File: config.mk
export PLATFORM = ihp-sg13g2
export DESIGN_NAME = bram_seq_engine
export DESIGN_NICKNAME = d
export VERILOG_FILES = /design/src/rtl/bram_seq_pkg.sv /design/src/rtl/sync_edge_detect.sv /design/src/rtl/bram_seq_engine.sv
export SDC_FILE = /design/constraint.sdc
export NUM_CORES = 1
export LEC_CHECK = 0
export BUFFER_PORTS_ARGS = -buffer_cell sg13g2_buf_2
export CORE_MARGIN = 17
export CORE_UTILIZATION = 30
export CTS_CLUSTER_DIAMETER = 50
export CTS_CLUSTER_SIZE = 5
export DETAILED_ROUTE_END_ITERATION = 10
export MAX_ROUTING_LAYER = Metal4
export PLACE_DENSITY = 0.57
export SLEW_MARGIN = 30
export SYNTH_ARGS = -nofsm -noshare
export SYNTH_HDL_FRONTEND = slang
export SYNTH_SLANG_ARGS = --single-unit
File: constraint.sdc
create_clock -name sysclk -period 4.1 [get_ports sysclk]
set_input_delay 0 -clock sysclk [delete_from_list [all_inputs] [get_ports sysclk]]
set_output_delay 0 -clock sysclk [all_outputs]
set_load 0.02 [all_outputs]
File: src/rtl/bram_seq_pkg.sv
// bram_seq_pkg: command, bank and state encodings shared by the BRAM sequencer
package bram_seq_pkg;
  typedef enum logic [1:0] {CMD_WRITE, CMD_READ, CMD_FILL, CMD_CHECKSUM} cmd_t;
  typedef enum logic [1:0] {BANK_ADDR, BANK_DATA, BANK_LEN, BANK_CMD} bank_t;
  typedef enum logic [2:0] {S_IDLE, S_SETUP, S_CLK_HI, S_CLK_LO, S_NEXT, S_DONE} state_t;
endpackage

File: src/rtl/sync_edge_detect.sv
// sync_edge_detect: two-flop synchroniser with a single-cycle rising-edge pulse
module sync_edge_detect (
  input  logic sysclk,
  input  logic rst_n,
  input  logic d,
  output logic rise
);
  logic [2:0] sh;
  always_ff @(posedge sysclk or negedge rst_n)
    if (!rst_n) sh <= '0;
    else sh <= {sh[1:0], d};
  assign rise = sh[1] & ~sh[2];
endmodule

File: src/rtl/bram_seq_engine.sv
// bram_seq_engine: host-loaded sequencer driving one block-RAM port with a fabric-generated mem clock
module bram_seq_engine
  import bram_seq_pkg::*;
#(
  parameter int DATA_W   = 8,
  parameter int ADDR_W   = 13,
  parameter int CLK_DIV  = 1,
  parameter int READ_LAT = 2
) (
  input  logic              sysclk,
  input  logic              external_reset_n,
  input  logic [DATA_W-1:0] external_data_in,
  input  logic [1:0]        external_data_bank,
  input  logic              external_data_clock,
  input  logic              external_execute,
  output logic [DATA_W-1:0] external_data_out,
  output logic              external_isfinished,
  output logic              mem_clk,
  output logic              mem_ce,
  output logic              mem_oce,
  output logic              mem_wre,
  output logic              mem_reset,
  output logic [ADDR_W-1:0] mem_ad,
  output logic [DATA_W-1:0] mem_din,
  input  logic [DATA_W-1:0] mem_dout
);
  localparam int DW = CLK_DIV > 1 ? $clog2(CLK_DIV) : 1;
  localparam int LW = READ_LAT > 1 ? $clog2(READ_LAT) : 1;
  state_t state;
  cmd_t cmd;
  logic load, exec, div_end, lat_end, single, wr;
  logic [ADDR_W-1:0] addr, waddr;
  logic [ADDR_W:0] len, cnt, cnt_nx;
  logic [DATA_W-1:0] data, sum;
  logic [DW-1:0] div;
  logic [LW-1:0] lat;
  sync_edge_detect u_load (.sysclk(sysclk), .rst_n(external_reset_n), .d(external_data_clock), .rise(load));
  sync_edge_detect u_exec (.sysclk(sysclk), .rst_n(external_reset_n), .d(external_execute), .rise(exec));
  assign div_end = div == DW'(CLK_DIV - 1);
  assign lat_end = lat == LW'(READ_LAT - 1);
  assign single = ~cmd[1];
  assign wr = ~cmd[0];
  assign cnt_nx = cnt + 1'b1;
  assign mem_reset = 1'b0;
  // every mem_* change happens while mem_clk is low, giving CLK_DIV cycles of setup and hold
  always_ff @(posedge sysclk or negedge external_reset_n)
    if (!external_reset_n) begin
      state <= S_IDLE;
      cmd <= CMD_WRITE;
      addr <= '0;
      waddr <= '0;
      len <= '0;
      cnt <= '0;
      data <= '0;
      sum <= '0;
      div <= '0;
      lat <= '0;
      external_data_out <= '0;
      external_isfinished <= 1'b1;
      mem_clk <= 1'b0;
      mem_ce <= 1'b0;
      mem_oce <= 1'b0;
      mem_wre <= 1'b0;
      mem_ad <= '0;
      mem_din <= '0;
    end else case (state)
      S_IDLE: begin
        if (load) case (bank_t'(external_data_bank))
          BANK_ADDR: addr <= ADDR_W'({addr, external_data_in});
          BANK_DATA: data <= external_data_in;
          BANK_LEN:  len <= (ADDR_W+1)'({len, external_data_in});
          default:   cmd <= cmd_t'(external_data_in[1:0]);
        endcase
        if (exec) begin
          external_isfinished <= 1'b0;
          waddr <= addr;
          cnt <= '0;
          sum <= '0;
          div <= '0;
          lat <= '0;
          if (!single && len == '0) state <= S_DONE;
          else begin
            state <= S_SETUP;
            mem_ce <= 1'b1;
            mem_oce <= 1'b1;
            mem_ad <= addr;
            mem_din <= data;
            mem_wre <= wr;
          end
        end
      end
      S_SETUP: if (div_end) begin
        div <= '0;
        mem_clk <= 1'b1;
        state <= S_CLK_HI;
      end else div <= div + 1'b1;
      S_CLK_HI: if (div_end) begin
        div <= '0;
        mem_clk <= 1'b0;
        state <= S_CLK_LO;
      end else div <= div + 1'b1;
      S_CLK_LO: if (!div_end) div <= div + 1'b1;
      else begin
        div <= '0;
        // reads run READ_LAT full mem_clk periods, then sample on the last low cycle
        if (!wr && !lat_end) begin
          lat <= lat + 1'b1;
          mem_clk <= 1'b1;
          state <= S_CLK_HI;
        end else begin
          if (!wr) sum <= sum + mem_dout;
          state <= S_NEXT;
        end
      end
      S_NEXT: begin
        cnt <= cnt_nx;
        waddr <= waddr + 1'b1;
        lat <= '0;
        if (single || cnt_nx >= len) begin
          state <= S_DONE;
          mem_ce <= 1'b0;
          mem_oce <= 1'b0;
          mem_wre <= 1'b0;
        end else begin
          state <= S_SETUP;
          mem_ad <= waddr + 1'b1;
        end
      end
      S_DONE: begin
        external_isfinished <= 1'b1;
        if (!wr) external_data_out <= sum;
        state <= S_IDLE;
      end
      default: state <= S_IDLE;
    endcase
endmodule

==> flow_summary.yaml, run 1 <==
finish:
  post_route_cells_drive_above_1_share_pct: 13.55
  register_cell_area_after_layout_um2: 5634
  multi_input_comb_area_um2: 5000
  num_antenna_cells: 0
  post_layout_nonfiller_instances: 797
  syn2layout_area_growth_pct: 17.91
  layout.nets: 808
  num-fill-cells: 2382
floorplan:
  placement_rows: 51
  die_x_um: 230.2
  initial_utilization_pct: 30.59
  fp.dieH_um: 230.2
  core_region_area_um2: 37750
  design.portCount: 57
  design.die.area_um2: 52990
  nWellTaps: 0
logic_synthesis:
  yosys.cell_types.count: 34
  yosysWarnings: 1
  synth_simple_gate_area_share_pct: 17.22
  synth.area.top_cells: "sg13g2_dfrbpq_1, sg13g2_mux2_1, sg13g2_o21ai_1"
  synth.cells.most_frequent: "sg13g2_dfrbpq_1, sg13g2_o21ai_1, sg13g2_mux2_1"
  synth_flop_cell: "sg13g2_dfrbpq_1"
  synth_top_cell_area_share_pct: 48.78
  mapped_cell_area_um2: 11550
  yosys.cell_count.top_type: "sg13g2_dfrbpq_1"
  synth-seq-cells: 115
  synth_cells: 662
  synth.mux.area_fraction_pct: 9.443
  yosysSeqAreaShare_pct: 48.78
  synthXorXnorAreaFrac_pct: 2.765
  postSynthAreaPerCell_um2: 17.45
  synth_top_area_cell: "sg13g2_dfrbpq_1"
  combinational_family_with_the_most_area_after_synthesis: "simple AND/OR/NAND/NOR gates"
  synth-compound-area-share_pct: 13.87
  syn-num-nets: 684
setup_path:
  max_stage_delay_ps: 270
  timing.setup.critical_path_class: "flip-flop to flip-flop"
  slowest_stage: "sg13g2_and4_1"
  cpMostUsedCell: "sg13g2_buf_1"
  crit_chain: "buf_1 > and4_1 > and3_1 > mux2_1 > mux2_2 > or3_1 > a21o_1 > buf_1 > o21ai_1 > nand3_1"
  critPathLaunchType: "flip-flop"
  timing.critical_path.to_type: "flip-flop"
  worst-path-buf-inv: 2
  ff2ff_path_depth: 10
  startpoint: "cnt[5]$_DFFE_PN0P_"
  timing.rr.start: "cnt[5]$_DFFE_PN0P_"
  worstPathMaxFanout: 8
  critPathTopFamily: "simple AND/OR/NAND/NOR gates"
  reg2reg_slack_ps: 2080
  cp.required_ps: 4330
  rr_endpoint: "mem_ad[4]$_DFFE_PN0P_"
  critPathArrivalTime_ps: 2260
drt:
  routed-via-count: 5118
  avgViaCountPerCell: 6.422
  antenna_violating_nets_post_route: 0
  drt_wl_total_um: 23210
  dr.pass1.iters: 4
  average_detailed_routed_wire_length_per_instance_um: 29.12
  drcViolationCount: 0
  drt-initial-drc-count: 175
placement:
  gp_routability_congestion: 0.6035
  pre_cts_ws_ps: 2104
  port_buffers: 55
  dpl.cell_count: 714
  place_hpwl_um: 16970
pwr:
  power_per_cell_area_nw_per_um2: 366.4
  total_power_mw: 4.989
  p_leak_nw: 1595
  irDropWorstVdd_mv: 4.259
timing:
  fanout_violations: 1
  layout_min_cycle_time_ps: 2020
  max_transition_viols_final: 0
  final_sum_of_negative_setup_slack_ps: 0
  finalWorstSetupSlack_ps: 2080
  final.period_utilization_pct: 49.28
  unrepaired_setup_endpoints_after_global_routing: "no"
  timing.clock.skew_ps: 7.492
  timing.slew.headroom_pct: 81.36
  worst_pin_slew_ps: 467.3
  timing_hold_violations_final: 0
  achievable-frequency_mhz: 495.0
  total_of_endpoints_with_negative_setup_slack_in_the_final_report: 0
clock_network:
  setup_repair_bufs_after_cts: 0
  cts_root_buffer: "sg13g2_buf_8"
  cts_made_buffers: 49
  clock_tree_from_tritoncts: "built"
  sinks_on_the_clock_net: 115
  clk_path_buf_depth: 3
  cts.repair.resized: 0
  insertion_delay_ps: 370
  ctsHtreeMaxLevel: 5
  worst_setup_hold_path_clk_slew_ps: 30
run:
  max_cap_viol_count: 0
grt:
  grt_start_max_net_pins: 17
  grt_pass1_vias: 5456
  antenna_found_initial: 0
  grt_first_pass_wirelength_um: 36450
  track_usage_pct: 8.221
  grt_overflow_total: 0
outcome:
  result_of_the_run: "finished with violations"
  failed_checks: "fanout limit"
hold_path:
  timing.hold.worst_endpoint: "sum[7]$_DFFE_PN0P_"
  timing.hold.worst.start: "mem_dout[7]"
  hold_depth: 5
  worst_hold_path_type: "input port to flip-flop"
-- state kept, by name (all words and copies together) (netlist names), 2 cells and up --
| register | flops |
|---|---|
| cmd | 2 |
| mem_ad | 13 |
| len | 14 |
| data | 8 |
| cnt | 14 |
| state | 3 |
| waddr | 13 |
| mem_din | 8 |
| sum | 8 |
| external_data_out | 8 |
| u_exec.sh | 3 |
| addr | 13 |
| u_load.sh | 3 |
-- worst min-delay path, delay by kind of cell --
family / cells / cell delay, ps
xor+xnor: 1 / 150
simple gates: 2 / 140
compound gates: 1 / 70
buf+inv: 1 / 60
-- metal layers --
| layer | global-route usage (%) | routed length, um | share of wire [%] | up-vias |
|---|---|---|---|---|
| Metal2 | 13.72 | 11810 | 51 | 2399 |
| Metal5 | - | 0 | 0 | - |
| Metal1 | - | - | - | 2678 |
| Metal4 | 0 | 200 | 0.86 | 0 |
| Metal3 | 10.38 | 11200 | 48 | 41 |
-- report_power, final --
group	switching (mW)	total [mW]	internal [mW]
registers	0.255	2.33	2.08
logic	0.552	1.03	0.477
clock network	0.461	1.63	1.16
-- how the worst max path moves through the flow --
stage                        endpoint  slack [ps]  cells after the start
5_1_grt         mem_ad[7]$_DFFE_PN0P_        1930                      9
6_report        mem_ad[4]$_DFFE_PN0P_        2080                     10
3_3_place_gp    mem_ad[1]$_DFFE_PN0P_        2160                      9
3_5_place_dp    mem_ad[1]$_DFFE_PN0P_        2100                      9
4_1_cts         mem_ad[1]$_DFFE_PN0P_        2100                      9
2_1_floorplan  mem_ad[11]$_DFFE_PN0P_        2210                     14
-- per-stage QoR --
step | hold slack, ps | util [%] | cell area [um2]
2_1_floorplan | 32.23 | - | 11550
5_1_grt | 73.42 | 36.07 | 13620
4_1_cts | 57.86 | 36.07 | 13620
3_5_place_dp | 91.42 | 30.99 | 11700
3_3_place_gp | 90.98 | 30.99 | 11700
6_report | 86.35 | 36.07 | 13620
-- repair_timing --
action                     in CTS  in global routing
setup endpoints to repair       0                  0
hold endpoints to repair       38                  0
hold buffers                   21                  0
-- cells by family after synthesis --
family                    after synthesis
other                                   1
and+or+nand+nor                       216
buffers and inverters                  87
DFF                                   115
AOI/OAI and AO/OA                     161
xor gates and xnor gates               22
muxes                                  60
-- layout make-up --
type | count | area share (%)
tie cells | 1 | 0.05330
clock buffers | 49 | 11.05
clock inverters | 13 | 0.5197
inverters | 29 | 1.173
repair buffers | 131 | 9.114
flip-flops and latches | 115 | 41.37
multi-input cells | 459 | 36.72
-- layout by cell type, fill, tap and decap left out --
cell                  instances
sg13g2_nor3_1                13
sg13g2_a21oi_1               46
sg13g2_buf_1                 55
sg13g2_xor2_1                 6
sg13g2_xnor2_1               16
sg13g2_nor2_1                40
sg13g2_and2_1                10
sg13g2_or3_1                  6
sg13g2_and3_1                 8
sg13g2_tielo                  1
sg13g2_or2_1                 10
sg13g2_buf_2                 55
sg13g2_a22oi_1               16
sg13g2_inv_1                 41
sg13g2_nand2b_1              14
sg13g2_dfrbpq_1             115
sg13g2_buf_16                16
sg13g2_a21o_1                16
sg13g2_nand4_1               12
sg13g2_a221oi_1               9
sg13g2_nor2b_1               16
sg13g2_nand3_1               33
sg13g2_inv_2                  1
sg13g2_nand3b_1               6
sg13g2_mux2_2                 1
sg13g2_nor4_2                 1
sg13g2_nand2_1               32
sg13g2_a21oi_2                1
sg13g2_o21ai_1               73
sg13g2_dlygate4sd3_1         21
sg13g2_nor4_1                 8
sg13g2_and4_1                 7
sg13g2_buf_8                 33
sg13g2_mux2_1                59
No activity file was read; power rests on OpenSTA's default activity.
==> run 2: changes to the inputs <==
Clock period 4.1 ns to 2 ns, I/O delays scaled along.
==> run 2 against run 1 <==
The flow still finishes with violations (fanout limit). Total power increased by 100%. First-iteration DRC count decreased by 2.3%. Non-clock buffer count increased by 11. Final cell count increased by 1.4%. Die area unchanged. Sequential share of layout area decreased by 0.30 points. Sequential power increased by 100%. Register-to-register slack got worse by 1900 ps. Global-route usage decreased by 0.18 points. Largest power group unchanged.
==> flow_summary.yaml, run 2 (synthesis results as in run 1) <==
outcome:
  result_of_the_run: "finished with violations"
  failed_checks: "fanout limit"
floorplan:
  initial_utilization_pct: 30.59
  core_region_area_um2: 37750
  nWellTaps: 0
  design.die.area_um2: 52990
  fp.dieH_um: 230.2
  placement_rows: 51
  die_x_um: 230.2
  design.portCount: 57
grt:
  grt_overflow_total: 0
  track_usage_pct: 8.044
  grt_start_max_net_pins: 17
  antenna_found_initial: 0
  grt_first_pass_wirelength_um: 35460
  grt_pass1_vias: 5443
timing:
  timing_hold_violations_final: 0
  final_sum_of_negative_setup_slack_ps: 0
  timing.slew.headroom_pct: 83.28
  max_transition_viols_final: 0
  layout_min_cycle_time_ps: 1858
  unrepaired_setup_endpoints_after_global_routing: "no"
  worst_pin_slew_ps: 419.2
  fanout_violations: 1
  achievable-frequency_mhz: 538.3
  timing.clock.skew_ps: 8.125
  final.period_utilization_pct: 92.89
  total_of_endpoints_with_negative_setup_slack_in_the_final_report: 0
drt:
  antenna_violating_nets_post_route: 0
  drt-initial-drc-count: 171
  average_detailed_routed_wire_length_per_instance_um: 27.91
  routed-via-count: 5107
  dr.pass1.iters: 4
  avgViaCountPerCell: 6.321
  drcViolationCount: 0
  drt_wl_total_um: 22550
placement:
  gp_routability_congestion: 0.6164
  port_buffers: 55
  dpl.cell_count: 724
  place_hpwl_um: 16800
clock_network:
  ctsHtreeMaxLevel: 5
  cts_made_buffers: 49
  cts_root_buffer: "sg13g2_buf_8"
  clock_tree_from_tritoncts: "built"
  clk_path_buf_depth: 3
  insertion_delay_ps: 370
  worst_setup_hold_path_clk_slew_ps: 20
  sinks_on_the_clock_net: 115
hold_path:
  hold_depth: 5
  worst_hold_path_type: "input port to flip-flop"
setup_path:
  startpoint: "cnt[7]$_DFFE_PN0P_"
  cp.required_ps: 2240
  rr_endpoint: "mem_ad[5]$_DFFE_PN0P_"
  critPathArrivalTime_ps: 2100
  ff2ff_path_depth: 9
  timing.critical_path.to: "mem_ad[5]$_DFFE_PN0P_"
  reg2reg_slack_ps: 140
  timing.setup.critical_path_class: "flip-flop to flip-flop"
  timing.rr.start: "cnt[7]$_DFFE_PN0P_"
  worstPathMaxFanout: 8
  critPathLaunchType: "flip-flop"
  timing.critical_path.to_type: "flip-flop"
pwr:
  total_power_mw: 10.18
  p_leak_nw: 1593
  irDropWorstVdd_mv: 11.53
  power_per_cell_area_nw_per_um2: 742.5
finish:
  most-common-layout-cells: "sg13g2_dfrbpq_1, sg13g2_o21ai_1, sg13g2_buf_2, sg13g2_buf_1, sg13g2_mux2_1"
  layout.nets: 819
  num_antenna_cells: 0
  syn2layout_area_growth_pct: 18.77
  post_route_cells_drive_above_1_share_pct: 14.48
  final_common_cell: "sg13g2_dfrbpq_1"
  top_regs: "cnt: 14 flops, len: 14 flops"
  post_layout_nonfiller_instances: 808
run:
  max_cap_viol_count: 0
==> run 2: cell count changes in the layout (fill, tap and decap cells not counted) <==
| cell | previous run | this run |
|---|---|---|
| sg13g2_buf_1 | 55 | 60 |
| sg13g2_buf_2 | 55 | 60 |
| sg13g2_and3_1 | 8 | 7 |
| sg13g2_and3_2 | 0 | 1 |
| sg13g2_and4_1 | 7 | 6 |
| sg13g2_and4_2 | 0 | 1 |
| sg13g2_buf_4 | 0 | 1 |
| sg13g2_or2_1 | 10 | 9 |
| sg13g2_or2_2 | 0 | 1 |
==> run 2: worst min path at each step <==
stage	from	end
after floorplan	external_execute	u_exec.sh[0]$_DFF_PN0_
after global placement	external_execute	u_exec.sh[0]$_DFF_PN0_
after detailed placement	external_execute	u_exec.sh[0]$_DFF_PN0_
after CTS	mem_dout[7]	sum[7]$_DFFE_PN0P_
after global routing	external_execute	u_exec.sh[0]$_DFF_PN0_
final	mem_dout[7]	sum[7]$_DFFE_PN0P_
==> run 2: critical path, stage by stage (launching register included) <==
cell and delay (ps):
sg13g2_dfrbpq_1 230, sg13g2_and4_2 270, sg13g2_and3_2 200, sg13g2_mux2_1 170, sg13g2_mux2_2 130, sg13g2_or3_1 200, sg13g2_a21o_1 150, sg13g2_buf_1 150
sg13g2_o21ai_1 130, sg13g2_nand3_1 80
==> run 2: what timing repair did <==
item,in CTS,in global routing
endpoints found under the hold margin,40,0
resized for setup,0,5
setup buffers,0,1
endpoints found under the setup margin,0,13
hold buffers,21,0
==> run 2: layout make-up <==
cell class	instances	area, um2
Inverter	29	159.7
Clock inverter	13	70.76
Fill cell	2380	24040
Tie cell	1	7.258
Multi-Input combinational cell	459	5004
Sequential cell	115	5634
Clock buffer	49	1504
Timing Repair Buffer	142	1337
==> run 2: power by group <==
part,total (mW),internal (mW),switching (mW)
registers,4.76,4.26,0.494
clock network,3.32,2.39,0.930
logic,2.11,0.992,1.12
==> run 2: layer usage <==
| layer | wire, um | vias up | global-route usage (%) |
|---|---|---|---|
| Metal5 | 0 | - | - |
| Metal4 | 407 | 0 | 0.2147 |
| Metal3 | 10790 | 75 | 10.33 |
| Metal2 | 11350 | 2323 | 12.99 |
| Metal1 | - | 2709 | - |
==> run 2: per-stage QoR <==
step / worst slack [ps] / utilization, % / cell area, um2 / hold slack, ps
detailed placement: 93.63 / 31.19 / 11780 / 92.11
global route: 2.602 / 36.33 / 13720 / 72.71
finish: 142.2 / 36.33 / 13720 / 84.15
floorplan: 108.5 / - / 11550 / 32.23
global placement: 141.2 / 31.19 / 11780 / 91.69
CTS: 74.23 / 36.27 / 13700 / 70.39
==> run 3: changes to the inputs <==
Settings changed: PLACE_DENSITY 0.57 to 0.44.
==> run 3 against run 2 <==
The flow still finishes with violations (fanout limit). Clock skew fell by 1.7 ps. Final cell count increased by 0.62%. Die area is the same. Combinational power increased by 2%. Sequential power about the same. Via count up 2.6%. Total power is 0.83% higher. Critical path type unchanged. Highest routed layer unchanged.
==> flow_summary.yaml, run 3 (synthesis results as in run 1) <==
outcome:
  result_of_the_run: "finished with violations"
  failed_checks: "fanout limit"
finish:
  num_antenna_cells: 0
  register_cell_area_after_layout_um2: 5634
  post_layout_nonfiller_instances: 813
  final_design_area_no_fill_um2: 13760
  syn2layout_area_growth_pct: 19.17
  most-common-layout-cells: "sg13g2_dfrbpq_1, sg13g2_o21ai_1, sg13g2_buf_2, sg13g2_buf_1, sg13g2_mux2_1"
  top_regs: "cnt: 14 flops, len: 14 flops"
  multi_input_comb_area_um2: 5006
  num-fill-cells: 2408
  post_route_cells_drive_above_1_share_pct: 14.64
  layout.nets: 824
  final_common_cell: "sg13g2_dfrbpq_1"
clock_network:
  ctsHtreeMaxLevel: 5
  worst_setup_hold_path_clk_slew_ps: 20
  cts_root_buffer: "sg13g2_buf_8"
  clock_tree_from_tritoncts: "built"
  clk_path_buf_depth: 3
  sinks_on_the_clock_net: 115
  setup_repair_bufs_after_cts: 0
  insertion_delay_ps: 370
  cts_made_buffers: 49
drt:
  antenna_violating_nets_post_route: 0
  drcViolationCount: 0
  drt-initial-drc-count: 263
  average_detailed_routed_wire_length_per_instance_um: 29.46
  dr.pass1.iters: 4
  avgViaCountPerCell: 6.444
  routed-via-count: 5239
  drt_wl_total_um: 23950
pwr:
  p_leak_nw: 1585
  power_per_cell_area_nw_per_um2: 746.2
  p_sw_mw: 2.618
  power.internal_mw: 7.650
  pwr-share-comb_pct: 21.1
  irDropWorstVdd_mv: 7.062
  power.switching_fraction_pct: 25.50
  clock_network_power_share_pct: 32.5
  sequentialPowerShare_pct: 46.4
timing:
  layout_min_cycle_time_ps: 1819
  total_of_endpoints_with_negative_setup_slack_in_the_final_report: 0
  max_transition_viols_final: 0
  final.period_utilization_pct: 90.93
  final_sum_of_negative_setup_slack_ps: 0
  timing_hold_violations_final: 0
  fanout_violations: 1
  worst_pin_slew_ps: 386.6
  achievable-frequency_mhz: 549.9
  finalHoldWorstSlack_ps: 101.7
  timing.clock.skew_ps: 6.401
  timing.slew.headroom_pct: 84.58
  unrepaired_setup_endpoints_after_global_routing: "no"
placement:
  dpl.cell_count: 729
  dpl-instance-area_um2: 11820
  place_hpwl_um: 17940
  port_buffers: 55
  gp_routability_congestion: 0.6147
hold_path:
  timing.hold.worst.start: "external_execute"
  worst_hold_path_type: "input port to flip-flop"
grt:
  grt_pass1_vias: 5639
  grt_first_pass_wirelength_um: 38270
  track_usage_pct: 8.596
  grt_start_max_net_pins: 17
  grt_overflow_total: 0
  antenna_found_initial: 0
setup_path:
  timing.critical_path.to_type: "flip-flop"
  cp.required_ps: 2230
  critPathArrivalTime_ps: 2050
  critPathTopFamily: "simple AND/OR/NAND/NOR gates"
  worst-path-buf-inv: 1
  startpoint: "cnt[6]$_DFFE_PN0P_"
  worstPathMaxFanout: 8
  max_stage_delay_ps: 260
  critPathLaunchType: "flip-flop"
  timing.setup.critical_path_class: "flip-flop to flip-flop"
  crit_chain: "and4_2 > and3_1 > mux2_1 > mux2_2 > or3_1 > a21o_1 > buf_1 > o21ai_1 > nand3_1"
  timing.rr.start: "cnt[6]$_DFFE_PN0P_"
  slowest_stage: "sg13g2_and4_2"
floorplan:
  placement_rows: 51
  design.die.area_um2: 52990
  fp.dieH_um: 230.2
  nWellTaps: 0
  die_x_um: 230.2
  initial_utilization_pct: 30.59
  core_region_area_um2: 37750
  design.portCount: 57
run:
  max_cap_viol_count: 0
==> run 3: cell count changes in the layout (fill, tap and decap cells not counted) <==
| cell | previous run | this run |
|---|---|---|
| sg13g2_buf_2 | 60 | 63 |
| sg13g2_buf_1 | 60 | 62 |
| sg13g2_and3_1 | 7 | 8 |
| sg13g2_buf_4 | 1 | 0 |
| sg13g2_dlygate4sd3_1 | 21 | 22 |
| sg13g2_and3_2 | 1 | 0 |
| sg13g2_and4_2 | 1 | 2 |
| sg13g2_and4_1 | 6 | 5 |
==> run 3: layer usage <==
metal / routed length (um) / share of wire, % / GRT usage, % / vias to the layer above
Metal5: 0 / 0 / - / -
Metal4: 354 / 1.5 / 0 / 0
Metal3: 10750 / 45 / 10.28 / 82
Metal2: 12840 / 54 / 15.07 / 2452
Metal1: - / - / - / 2705
==> run 3: layout make-up <==
cell class	count	share of cell area, %
flip-flops and latches	115	40.94
multi-input cells	459	36.37
clock buffers	49	10.93
repair buffers	147	10.03
inverters	29	1.160
clock inverters	13	0.5142
tie cells	1	0.05274
==> run 3: power groups by stage <==
stage               Sequential, mW  Clock [mW]  Combinational, mW
global placement              4.80           0               2.11
detailed placement            4.81           0               2.13
CTS                           4.79        3.38               2.18
global route                  4.87        3.52               2.41
floorplan                     4.68           0               1.58
finish                        4.77        3.34               2.16
==> run 3: repair_timing <==
item | 4_1_cts | 5_1_grt
hold endpoints to repair | 38 | 0
endpoints found under the setup margin | 0 | 15
gates resized for setup | 0 | 4
hold buffers | 22 | 0
==> run 3: through the flow <==
step	total power [mW]	util, %	setup slack, ps
after CTS	10.36	36.43	130.4
after global routing	10.80	36.45	14.87
after global placement	6.909	31.31	192.4
after floorplan	6.268	-	108.5
after detailed placement	6.943	31.31	131.7
final	10.27	36.45	181.4
==> run 3: final timing paths <==
path	to	slack [ps]	cells past startpoint
worst min register to register	u_load.sh[1]$_DFF_PN0_	190	0
worst min-delay path	u_exec.sh[0]$_DFF_PN0_	100	2
worst max register to register	mem_ad[10]$_DFFE_PN0P_	180	9
min in group asynchronous	waddr[5]$_DFFE_PN0P_	260	2
max in group asynchronous	cnt[6]$_DFFE_PN0P_	1040	5
worst max-delay path	mem_ad[10]$_DFFE_PN0P_	180	9
==> run 3: worst register-to-register path: cells and delay by family, from the launching register on <==
| kind | cells | stage delay (ps) |
|---|---|---|
| AND/OR/NAND/NOR | 4 | 730 |
| multiplexers | 2 | 320 |
| AO/OA/AOI/OAI | 2 | 250 |
| flip-flops | 1 | 220 |
| buffers and inverters | 1 | 160 |
